**src/rtl/game_ctrl.sv**
```systemverilog
// Bulls-and-cows style game controller: sequences secret generation, digit entry,
// guess validation and scoring against an external datapath.
module game_ctrl #(
  parameter int unsigned MAX_TRIES = 10
) (
  input  logic       clk,
  input  logic       reset,
  input  logic       start,
  input  logic       digit_valid,
  input  logic [3:0] digit,
  input  logic       submit,
  input  logic       dp_valid,
  input  logic       dp_input_error,
  input  logic       dp_same,
  input  logic [2:0] Anum,
  input  logic [2:0] Bnum,
  output logic       save_test,
  output logic       load_guess,
  output logic [3:0] ans0,
  output logic [3:0] ans1,
  output logic [3:0] ans2,
  output logic [3:0] ans3,
  output logic [2:0] digit_cnt,
  output logic [3:0] attempts,
  output logic [2:0] last_A,
  output logic [2:0] last_B,
  output logic       result_valid,
  output logic       err,
  output logic       win,
  output logic       lose,
  output logic       busy
);

  typedef enum logic [3:0] {
    S_IDLE, S_GEN, S_ENTRY, S_CHECK, S_LOAD, S_SETTLE, S_SCORE, S_WIN, S_LOSE
  } state_t;

  state_t     state, state_nxt;
  logic [3:0] ans_r [4];
  logic       new_game, take_digit, clr_cnt, do_score, reject;
  logic [3:0] att_inc;

  always_ff @(posedge clk or posedge reset) begin
    if (reset) state <= S_IDLE;
    else       state <= state_nxt;
  end

  always_comb begin
    state_nxt  = state;
    new_game   = 1'b0;
    take_digit = 1'b0;
    clr_cnt    = 1'b0;
    do_score   = 1'b0;
    reject     = 1'b0;
    att_inc    = attempts + 4'd1;
    case (state)
      S_GEN:    if (dp_valid) state_nxt = S_ENTRY;
      S_ENTRY: begin
        if (submit && digit_cnt == 3'd4)
          state_nxt = S_CHECK;
        else if (digit_valid && digit <= 4'd9 && digit_cnt < 3'd4)
          take_digit = 1'b1;
      end
      S_CHECK: begin
        if (dp_input_error) begin
          reject    = 1'b1;
          clr_cnt   = 1'b1;
          state_nxt = S_ENTRY;
        end else begin
          state_nxt = S_LOAD;
        end
      end
      S_LOAD:   state_nxt = S_SETTLE;
      S_SETTLE: state_nxt = S_SCORE;
      S_SCORE: begin
        do_score = 1'b1;
        if (dp_same || Anum == 3'd4) begin
          state_nxt = S_WIN;
        end else if (att_inc == 4'(MAX_TRIES)) begin
          state_nxt = S_LOSE;
        end else begin
          clr_cnt   = 1'b1;
          state_nxt = S_ENTRY;
        end
      end
      default: ;
    endcase
    // start overrides whatever the current state decided, except during generation
    if (start && state != S_GEN) begin
      new_game   = 1'b1;
      take_digit = 1'b0;
      clr_cnt    = 1'b0;
      do_score   = 1'b0;
      reject     = 1'b0;
      state_nxt  = S_GEN;
    end
  end

  always_ff @(posedge clk or posedge reset) begin
    if (reset) begin
      for (int unsigned i = 0; i < 4; i++) ans_r[i] <= '0;
      digit_cnt    <= '0;
      attempts     <= '0;
      last_A       <= '0;
      last_B       <= '0;
      result_valid <= 1'b0;
      err          <= 1'b0;
    end else begin
      result_valid <= do_score;
      err          <= reject;
      if (new_game) begin
        for (int unsigned i = 0; i < 4; i++) ans_r[i] <= '0;
        digit_cnt <= '0;
        attempts  <= '0;
        last_A    <= '0;
        last_B    <= '0;
      end else begin
        if (take_digit) begin
          ans_r[digit_cnt[1:0]] <= digit;
          digit_cnt             <= digit_cnt + 3'd1;
        end
        if (clr_cnt) digit_cnt <= '0;
        if (do_score) begin
          last_A <= Anum;
          last_B <= Bnum;
          if (attempts < 4'(MAX_TRIES)) attempts <= att_inc;
        end
      end
    end
  end

  assign ans0       = ans_r[0];
  assign ans1       = ans_r[1];
  assign ans2       = ans_r[2];
  assign ans3       = ans_r[3];
  assign save_test  = (state == S_GEN);
  assign busy       = (state == S_GEN);
  assign load_guess = (state == S_LOAD);
  assign win        = (state == S_WIN);
  assign lose       = (state == S_LOSE);

endmodule

```
**config.mk**
```make
export PLATFORM = asap7
export DESIGN_NAME = game_ctrl
export DESIGN_NICKNAME = d
export VERILOG_FILES = /design/src/rtl/game_ctrl.sv
export SDC_FILE = /design/constraint.sdc
export NUM_CORES = 1
export LEC_CHECK = 0
export BUFFER_PORTS_ARGS = -buffer_cell BUFx2_ASAP7_75t_R
export CORE_AREA = 1 1 10.9 11.1
export CORNER = BC
export CTS_CLUSTER_DIAMETER = 50
export CTS_CLUSTER_SIZE = 20
export DETAILED_ROUTE_END_ITERATION = 10
export DIE_AREA = 0 0 11.9 12.1
export HOLD_SLACK_MARGIN = 2.0
export SYNTH_ARGS = -nofsm -noshare
export SYNTH_HDL_FRONTEND = slang
export SYNTH_SLANG_ARGS = --single-unit
export TNS_END_PERCENT = 50
```
**constraint.sdc**
```tcl
# times in ps, capacitances in fF
create_clock -name clk -period 540 [get_ports clk]
set_input_delay 108 -clock clk [delete_from_list [all_inputs] [get_ports clk]]
set_output_delay 108 -clock clk [all_outputs]
set_load 2 [all_outputs]
```
==> flow_metrics.env, run 1 <==
export IMPL_gp_congestion=0.5590
export IMPL_critPathKind="reg -> out"
export IMPL_multiInputGateArea_um2=12.09
export IMPL_max_freq_mhz=3315
export IMPL_viasPerCell=5.813
export IMPL_holdCritPathClass="reg -> reg"
export IMPL_final_cell_mix="BUFx2, INVx1, DFFASRHQNx1, TIEHIx1, AND3x1"
export IMPL_cellPowerDensity_nw_per_um2=8052
export IMPL_hold_buffers=0
export IMPL_r2r_end="ans2[1]$_DFFE_PP0P_"
export IMPL_startpoint_type="register"
export IMPL_cp_max_fo=11
export IMPL_fin_crit_ps=301.7
export IMPL_cp_required_ps=432
export IMPL_wl_m3_um=275
export IMPL_wirelength_um=596
export IMPL_min_period_over_period_pct=55.87
export IMPL_rsz0062_at_grt="false"
export IMPL_synthCells=205
export IMPL_min_delay_start="attempts[3]$_DFFE_PP0P_"
export IMPL_root_buffer="BUFx2"
export IMPL_vdd_drop_max_v=0.001503
export IMPL_area_growth_pct=25.65
export IMPL_cts_inserted_buffers=5
export IMPL_max_slew_worst_pin_slew_ps=217.5
export IMPL_r2r_start="state[1]$_DFFE_PP0P_"
export IMPL_reg2reg_slack_ps=284
export IMPL_route_vias_total=2116
export IMPL_die_area_um2=144.0
export IMPL_tns_ps=0
export IMPL_synth_seq_cells=35
export IMPL_grt_max_degree=36
export IMPL_async_reset_ff_share_pct=100.0
export IMPL_drive_gt1_share_pct=37.93
export IMPL_p_leak_uw=0.01720
export IMPL_numPortBuffers=53
export IMPL_globalRouteTotalUtil_pct=5.075
export IMPL_fin_util_pct=36.23
export IMPL_ff_latch_area_um2=13.27
export IMPL_core_um2=98.18
export IMPL_ys_types=35
export IMPL_rr_worst_depth=5
export IMPL_maxSlewViolCount=0
export IMPL_ant_nets=0
export IMPL_wl_m4_um=72
export IMPL_cts_sinks=35
export IMPL_grt_overflow_total=0
export IMPL_drc=0
export IMPL_setup_worst_path_end="save_test"
export IMPL_ios=54
export IMPL_max_clock_path_buffers=2
export IMPL_cp_arrival_ps=194
export IMPL_skew_ps=3.264
export IMPL_nNetsFinal=307
export IMPL_maxCapViolCount=0
export IMPL_n_antenna_cell=0
export IMPL_syn_avg_cell_area_um2=0.1381
export IMPL_rows=37
export IMPL_clk_latency_ps=38
export IMPL_status="completed"
export IMPL_drt_initial_drc_count=59
export IMPL_dieHeight_um=12.10
export IMPL_nFillCells=508
export IMPL_cts_tree="built"
export IMPL_maxSlewHeadroom_pct=32.02
export IMPL_crit_path_start="state[1]$_DFFE_PP0P_"
export IMPL_synth_cell_area_um2=28.31
export IMPL_clk_pin_slew_ps=24
export IMPL_seq_area_frac_synth_pct=46.86
export IMPL_h_tree_depth=2
export IMPL_first_global_vias=1971
export IMPL_drt_m2_wl_um=226
export IMPL_hpwlAfterDp_um=448.3
export IMPL_initial_core_util_pct=28.84
export IMPL_ys_warnings_count=1
export IMPL_setup_viol=0
export IMPL_synth_flop_cell="DFFASRHQNx1"
export IMPL_first_pass_iters=4
export IMPL_grt_pass1_wl_um=933
export IMPL_die_x_um=11.90
export IMPL_endpoint_kind="primary output"
export IMPL_cts_resized=0
export IMPL_postCtsSetupRepairBufs=0
export IMPL_mostFrequentLayoutCell="BUFx2"
export IMPL_hold_viol_final=0
export IMPL_wire_per_inst_um=1.637
-- metrics by stage --
step	instance area (µm²)	total power (µW)	hold slack, ps	cells	setup WS, ps
finish	35.58	286.4	39.51	364	238.3
global route	35.58	297.6	40.62	364	229.5
CTS	35.58	288.2	39.89	364	237.5
detailed placement	34.73	219.7	39.55	356	261.2
global placement	34.73	219.9	39.05	356	264.5
floorplan	29.80	207.1	38.11	239	289.8
-- power by group --
part           leakage, µW  switching, µW  internal [µW]
combinational       0.0130           64.2           57.3
clock             0.000647           34.4           34.3
sequential         0.00354           18.5           77.8
total               0.0172            117            169
-- kinds of logic after synthesis --
| kind of cell | synth area share (%) |
|---|---|
| other | 0.1545 |
| xor gates and xnor gates | 1.133 |
| and+or+nand+nor | 24.67 |
| AOI/OAI and AO/OA | 16.89 |
| DFF | 46.86 |
| buffers and inverters | 10.30 |
-- how the worst min path moves through the flow --
stage	endpoint	cells past startpoint
5_1_grt	attempts[3]$_DFFE_PP0P_	1
3_3_place_gp	attempts[3]$_DFFE_PP0P_	1
2_1_floorplan	attempts[3]$_DFFE_PP0P_	1
3_5_place_dp	attempts[3]$_DFFE_PP0P_	1
4_1_cts	attempts[3]$_DFFE_PP0P_	1
6_report	attempts[3]$_DFFE_PP0P_	1
-- final cells by class --
| cell class | count | share of cell area, % |
|---|---|---|
| Sequential cell | 35 | 37.30 |
| Tie cell | 35 | 4.303 |
| Clock inverter | 1 | 0.2049 |
| Clock buffer | 7 | 2.172 |
| Inverter | 41 | 5.123 |
| Tap cell | 74 | 6.066 |
| Timing Repair Buffer | 53 | 10.86 |
| Multi-Input combinational cell | 118 | 33.98 |
-- worst max-delay path, stage by stage, from the launching register on --
cell and delay, ps:
DFFASRHQNx1 71, INVx1 19, OR3x4 39, INVx1 10, BUFx2 16
-- metal layers --
metal	GRT usage [%]	part of all wire, %
M2	11.21	38
M7	0	0
M6	0	0
M4	2.704	12
M3	9.395	46
M5	1.819	3.7
-- synth_stat cells (2+ instances only) --
cell type	n	area [µm²]
AND2x2	12	1.050
NAND2x1	13	1.137
AND3x1	15	1.312
OR3x4	3	0.3937
OR4x2	2	0.2333
NOR2x1	12	1.050
OR3x1	5	0.4374
AO21x1	9	0.7873
OA211x2	14	1.633
OR5x1	2	0.2333
INVx2	2	0.1166
BUFx3	3	0.2624
BUFx2	3	0.2187
INVx1	39	1.706
AOI21x1	3	0.3499
BUFx6f	3	0.4374
OA21x2	9	0.9185
XNOR2x2	2	0.3208
OR4x1	3	0.3062
DFFASRHQNx1	35	13.27
AND4x1	2	0.2041
-- sequential cells by signal, summed over array words and instances, names as in the netlist --
| name | cells |
|---|---|
| result_valid | 1 |
| err | 1 |
| ans0 | 4 |
| last_A | 3 |
| ans3 | 4 |
| ans1 | 4 |
| last_B | 3 |
| attempts | 4 |
| ans2 | 4 |
| digit_cnt | 3 |
| state | 4 |
Power figures use the tool's default switching activity.
==> run 2, diff against run 1 <==
- clock period: 540 -> 291 ps (I/O delays scaled with it)
==> run 2 against run 1 <==
  * Non-clock buffer count grew 4
  * First-iteration DRC count grew 34%
  * Critical path depth is the same
  * Hold slack lost 9.1 ps
  * Utilization grew 0.31 points
  * Combinational power grew 99%
  * Sequential cell count is the same
  * Cell area grew 0.86%
  * Sequential power grew 77%
  * Critical endpoint unchanged
==> flow_metrics.env, run 2 (synthesis gave the netlist of run 1 again) <==
export IMPL_skew_ps=3.084
export IMPL_grt_max_degree=23
export IMPL_critPathKind="reg -> out"
export IMPL_cellPowerDensity_nw_per_um2=14690
export IMPL_drt_m2_wl_um=242
export IMPL_core_um2=98.18
export IMPL_p_sw_share_pct=40.63
export IMPL_rr_worst_depth=6
export IMPL_hpwlAfterDp_um=461.8
export IMPL_startpoint_type="register"
export IMPL_wl_m4_um=58
export IMPL_maxSlewHeadroom_pct=56.99
export IMPL_rows=37
export IMPL_nNetsFinal=311
export IMPL_cp_arrival_ps=186
export IMPL_min_path_cells=2
export IMPL_endpoint_kind="primary output"
export IMPL_grt_overflow_total=0
export IMPL_n_antenna_cell=0
export IMPL_min_period_over_period_pct=83.85
export IMPL_dieHeight_um=12.10
export IMPL_hold_viol_final=0
export IMPL_drive_gt1_share_pct=38.78
export IMPL_die_area_um2=144.0
export IMPL_numPortBuffers=53
export IMPL_globalRouteTotalUtil_pct=5.153
export IMPL_tns_ps=0
export IMPL_ios=54
export IMPL_multiInputGateArea_um2=12.09
export IMPL_p_seq_share_pct=32.3
export IMPL_cpPeakStageDelay_ps=71
export IMPL_cts_tree="built"
export IMPL_setup_viol=0
export IMPL_h_tree_depth=2
export IMPL_grt_pass1_wl_um=949
export IMPL_wire_per_inst_um=1.620
export IMPL_clk_pin_slew_ps=22
export IMPL_viasPerCell=5.755
export IMPL_p_int_uw=313.0
export IMPL_worstPathCellList="NAND2x2 -> OR3x4 -> INVx1 -> BUFx2"
export IMPL_maxSlewViolCount=0
export IMPL_cts_sinks=35
export IMPL_route_vias_total=2118
export IMPL_drt_initial_drc_count=79
export IMPL_holdCritPathClass="in -> reg"
export IMPL_wl_m3_um=280
export IMPL_r2r_end="ans0[1]$_DFFE_PP0P_"
export IMPL_first_global_vias=2012
export IMPL_fin_crit_ps=244.0
export IMPL_nFillCells=527
export IMPL_cts_inserted_buffers=5
export IMPL_gp_congestion=0.5572
export IMPL_crit_path_top_delay_cell="DFFASRHQNx1"
export IMPL_power_uw=527.2
export IMPL_max_freq_mhz=4098
export IMPL_cp_max_fo=10
export IMPL_final_cell_mix="BUFx2, INVx1, DFFASRHQNx1, TIEHIx1, AND3x1"
export IMPL_pwr_share_clk_pct=21.6
export IMPL_status="completed"
export IMPL_pwr_share_comb_pct=46.0
export IMPL_drc=0
export IMPL_initial_core_util_pct=28.84
export IMPL_cp_required_ps=233
export IMPL_hold_buffers=0
export IMPL_maxCapViolCount=0
export IMPL_holdWs_ps=30.40
export IMPL_first_pass_iters=4
export IMPL_r2r_start="state[2]$_DFFE_PP0P_"
export IMPL_min_delay_start="start"
export IMPL_die_x_um=11.90
export IMPL_fin_util_pct=36.55
export IMPL_rsz0062_at_grt="false"
export IMPL_ff_latch_area_um2=13.27
export IMPL_holdPathEnd="state[2]$_DFFE_PP0P_"
export IMPL_cts_resized=0
export IMPL_reg2reg_slack_ps=63
export IMPL_postCtsSetupRepairBufs=0
export IMPL_max_clock_path_buffers=2
export IMPL_mostFrequentLayoutCell="BUFx2"
export IMPL_wirelength_um=596
export IMPL_vdd_drop_max_v=0.002595
export IMPL_clk_latency_ps=38
export IMPL_netSwitchingPower_uw=214.2
export IMPL_p_leak_uw=0.01754
export IMPL_max_slew_worst_pin_slew_ps=137.6
export IMPL_root_buffer="BUFx2"
export IMPL_area_growth_pct=26.73
export IMPL_ant_nets=0
-- run 2: changes by cell type in the layout (fill, tap and decap cells not counted) --
cell / delta
BUFx2: +2
BUFx3: +3
BUFx6f: +1
BUFx8: -1
INVx3: -1
-- run 2: worst max path at each step --
stage,start,end,slack [ps]
finish,state[2]$_DFFE_PP0P_,save_test,47
global route,state[2]$_DFFE_PP0P_,busy,41
CTS,state[2]$_DFFE_PP0P_,save_test,47
detailed placement,digit[1],ans1[3]$_DFFE_PP0P_,63
global placement,digit[1],ans1[1]$_DFFE_PP0P_,65
floorplan,digit[2],ans1[0]$_DFFE_PP0P_,91
-- run 2: metrics by stage --
step	setup WS (ps)	instances	cell area, µm²
3_5_place_dp	62.97	360	35.14
4_1_cts	46.64	368	35.88
6_report	46.99	368	35.88
3_3_place_gp	65.05	360	35.14
2_1_floorplan	90.60	239	29.80
5_1_grt	40.80	368	35.88
-- run 2: layout make-up --
type | count | area share, %
tap | 74 | 6.014
inverter | 41 | 5.079
timing repair buffer | 57 | 11.91
multi-input combinational | 118 | 33.69
tie | 35 | 4.267
clock buffer | 8 | 2.072
sequential | 35 | 36.98
-- run 2: per-layer routing --
| metal | track usage (%) | up-vias | share of wire (%) |
|---|---|---|---|
| M7 | 0 | - | 0 |
| M6 | 0 | 0 | 0 |
| M5 | 1.393 | 0 | 2.5 |
| M4 | 2.562 | 26 | 9.7 |
| M3 | 9.605 | 115 | 47 |
| M2 | 11.89 | 1160 | 41 |
| M1 | - | 817 | - |
-- run 2: power by group through the flow --
stage	clock (µW)	combinational, µW	sequential (µW)
6_report	114	243	170
5_1_grt	123	255	172
4_1_cts	117	244	170
3_5_place_dp	0	243	174
3_3_place_gp	0	243	174
2_1_floorplan	0	222	163
-- run 2: worst max-delay path: cells and delay by family, from the launching register on --
kind                   cells  cell delay, ps
DFF                        1              71
and+or+nand+nor            2              50
buffers and inverters      2              26
==> run 3, diff against run 2 <==
- clock period: 291 -> 210 ps (I/O delays scaled with it)
==> run 3 against run 2 <==
  * Via count is 4.8% higher
  * Sequential share of layout area is 1.7 points lower
  * Count of clock-buffer cells in the layout is 1 lower
  * First-iteration DRC count is 28% lower
  * Non-clock buffer count is 15 higher
  * Final cell count is 4.1% higher
  * Critical endpoint is now busy
  * Highest routed layer unchanged
==> flow_metrics.env, run 3 (synthesis gave the netlist of run 1 again) <==
export IMPL_status="completed"
export IMPL_wire_per_inst_um=1.624
export IMPL_ant_nets=0
export IMPL_cp_max_fo=4
export IMPL_route_vias_total=2220
export IMPL_cts_inserted_buffers=5
export IMPL_maxSlewHeadroom_pct=68.94
export IMPL_rows=37
export IMPL_startpoint_type="register"
export IMPL_hold_viol_final=0
export IMPL_holdCritPathClass="in -> reg"
export IMPL_setup_viol=0
export IMPL_max_freq_mhz=4766
export IMPL_p_leak_uw=0.01983
export IMPL_worstPathCellList="BUFx3 -> NAND2x2 -> OR3x4 -> INVx3 -> BUFx3"
export IMPL_cellPowerDensity_nw_per_um2=21140
export IMPL_cts_tree="built"
export IMPL_n_antenna_cell=0
export IMPL_r2r_start="state[3]$_DFFE_PP0P_"
export IMPL_nFillCells=526
export IMPL_critPathBufInv=3
export IMPL_skew_ps=3.775
export IMPL_max_clock_path_buffers=2
export IMPL_die_x_um=11.90
export IMPL_initial_core_util_pct=28.84
export IMPL_hold_buffers=0
export IMPL_rsz0062_at_grt="true"
export IMPL_min_period_over_period_pct=99.92
export IMPL_power_uw=794.7
export IMPL_tns_ps=0
export IMPL_grt_max_degree=22
export IMPL_first_global_vias=2061
export IMPL_nNetsFinal=326
export IMPL_final_cell_mix="BUFx2, INVx1, DFFASRHQNx1, TIEHIx1, BUFx3"
export IMPL_core_um2=98.18
export IMPL_dieHeight_um=12.10
export IMPL_placed_cell_area_um2=36.07
export IMPL_cts_sinks=35
export IMPL_maxCapViolCount=0
export IMPL_ios=54
export IMPL_fin_util_pct=38.28
export IMPL_min_path_cells=2
export IMPL_numPortBuffers=53
export IMPL_clk_pin_slew_ps=25
export IMPL_finish_instance_area_um2=37.59
export IMPL_crit_path_top_delay_cell="DFFASRHQNx1"
export IMPL_hpwlAfterDp_um=480.8
export IMPL_gp_congestion=0.5545
export IMPL_cp_common_cell="BUFx3"
export IMPL_wl_m4_um=72
export IMPL_r2r_end="ans0[1]$_DFFE_PP0P_"
export IMPL_mostFrequentLayoutCell="BUFx2"
export IMPL_drive_gt1_share_pct=43.37
export IMPL_fin_crit_ps=209.8
export IMPL_max_slew_worst_pin_slew_ps=99.40
export IMPL_wirelength_um=622
export IMPL_critPathKind="reg -> out"
export IMPL_die_area_um2=144.0
export IMPL_area_growth_pct=32.75
export IMPL_rr_worst_depth=8
export IMPL_reg2reg_slack_ps=2
export IMPL_h_tree_depth=2
export IMPL_clk_latency_ps=39
export IMPL_grt_pass1_wl_um=983
export IMPL_drt_m2_wl_um=237
export IMPL_ff_latch_area_um2=13.27
export IMPL_path_delay_family="flip-flops"
export IMPL_endpoint_kind="primary output"
export IMPL_first_pass_iters=4
export IMPL_drc=0
export IMPL_drt_initial_drc_count=57
export IMPL_holdPathEnd="state[2]$_DFFE_PP0P_"
export IMPL_globalRouteTotalUtil_pct=5.349
export IMPL_cpPeakStageDelay_ps=46
export IMPL_root_buffer="BUFx2"
export IMPL_maxSlewViolCount=0
export IMPL_multiInputGateArea_um2=12.16
export IMPL_wl_m3_um=291
export IMPL_viasPerCell=5.796
export IMPL_cp_arrival_ps=168
export IMPL_cp_required_ps=168
export IMPL_vdd_drop_max_v=0.004334
export IMPL_min_delay_start="start"
export IMPL_grt_overflow_total=0
[run 3: worst max path at each step]
stage	startpoint	to	slack, ps	cells after the start
after global placement	digit[1]	ans1[1]$_DFFE_PP0P_	0.6	6
final	state[3]$_DFFE_PP0P_	busy	0.2	5
after CTS	state[3]$_DFFE_PP0P_	busy	-1	5
after global routing	state[3]$_DFFE_PP0P_	busy	-5	5
after floorplan	state[2]$_DFFE_PP0P_	ans1[0]$_DFFE_PP0P_	18	7
after detailed placement	digit[1]	ans1[1]$_DFFE_PP0P_	-3	6
[run 3: where the power goes]
group	leakage [µW]	switching [µW]	internal, µW
clock network	0.000647	90.1	88.3
registers	0.00354	27.1	200
logic	0.0156	201	189
total	0.0198	318	477
[run 3: stage by stage]
stage | hold slack [ps] | worst slack (ps) | cells
2_1_floorplan | 37.67 | 18.29 | 239
3_5_place_dp | 39.54 | -2.734 | 370
6_report | 12.94 | 0.1583 | 383
4_1_cts | 11.57 | -1.352 | 382
3_3_place_gp | 38.94 | 0.5621 | 370
5_1_grt | 12.19 | -4.889 | 383
[run 3: per-layer routing]
metal | vias up | global-route usage [%] | part of all wire, %
M7 | - | 0 | 0
M6 | 0 | 0 | 0
M5 | 0 | 1.563 | 3.4
M4 | 26 | 2.562 | 12
M3 | 133 | 10.11 | 47
M2 | 1214 | 12.14 | 38
M1 | 847 | - | -
[run 3: repair_timing]
| action | 4_1_cts | 5_1_grt |
|---|---|---|
| setup endpoints to repair | 4 | 8 |
| gates cloned | 0 | 0 |
| resized for setup | 2 | 10 |
| pin swaps | 2 | 2 |
| setup buffers | 4 | 1 |
[run 3: final cells by class]
cell class / count / share of cell area (%)
inverters: 41 / 5.004
flip-flops and latches: 35 / 35.30
clock buffers: 7 / 2.056
clock inverters: 1 / 0.1939
multi-input cells: 118 / 32.35
well taps: 74 / 5.741
tie cells: 35 / 4.073
repair buffers: 72 / 15.28
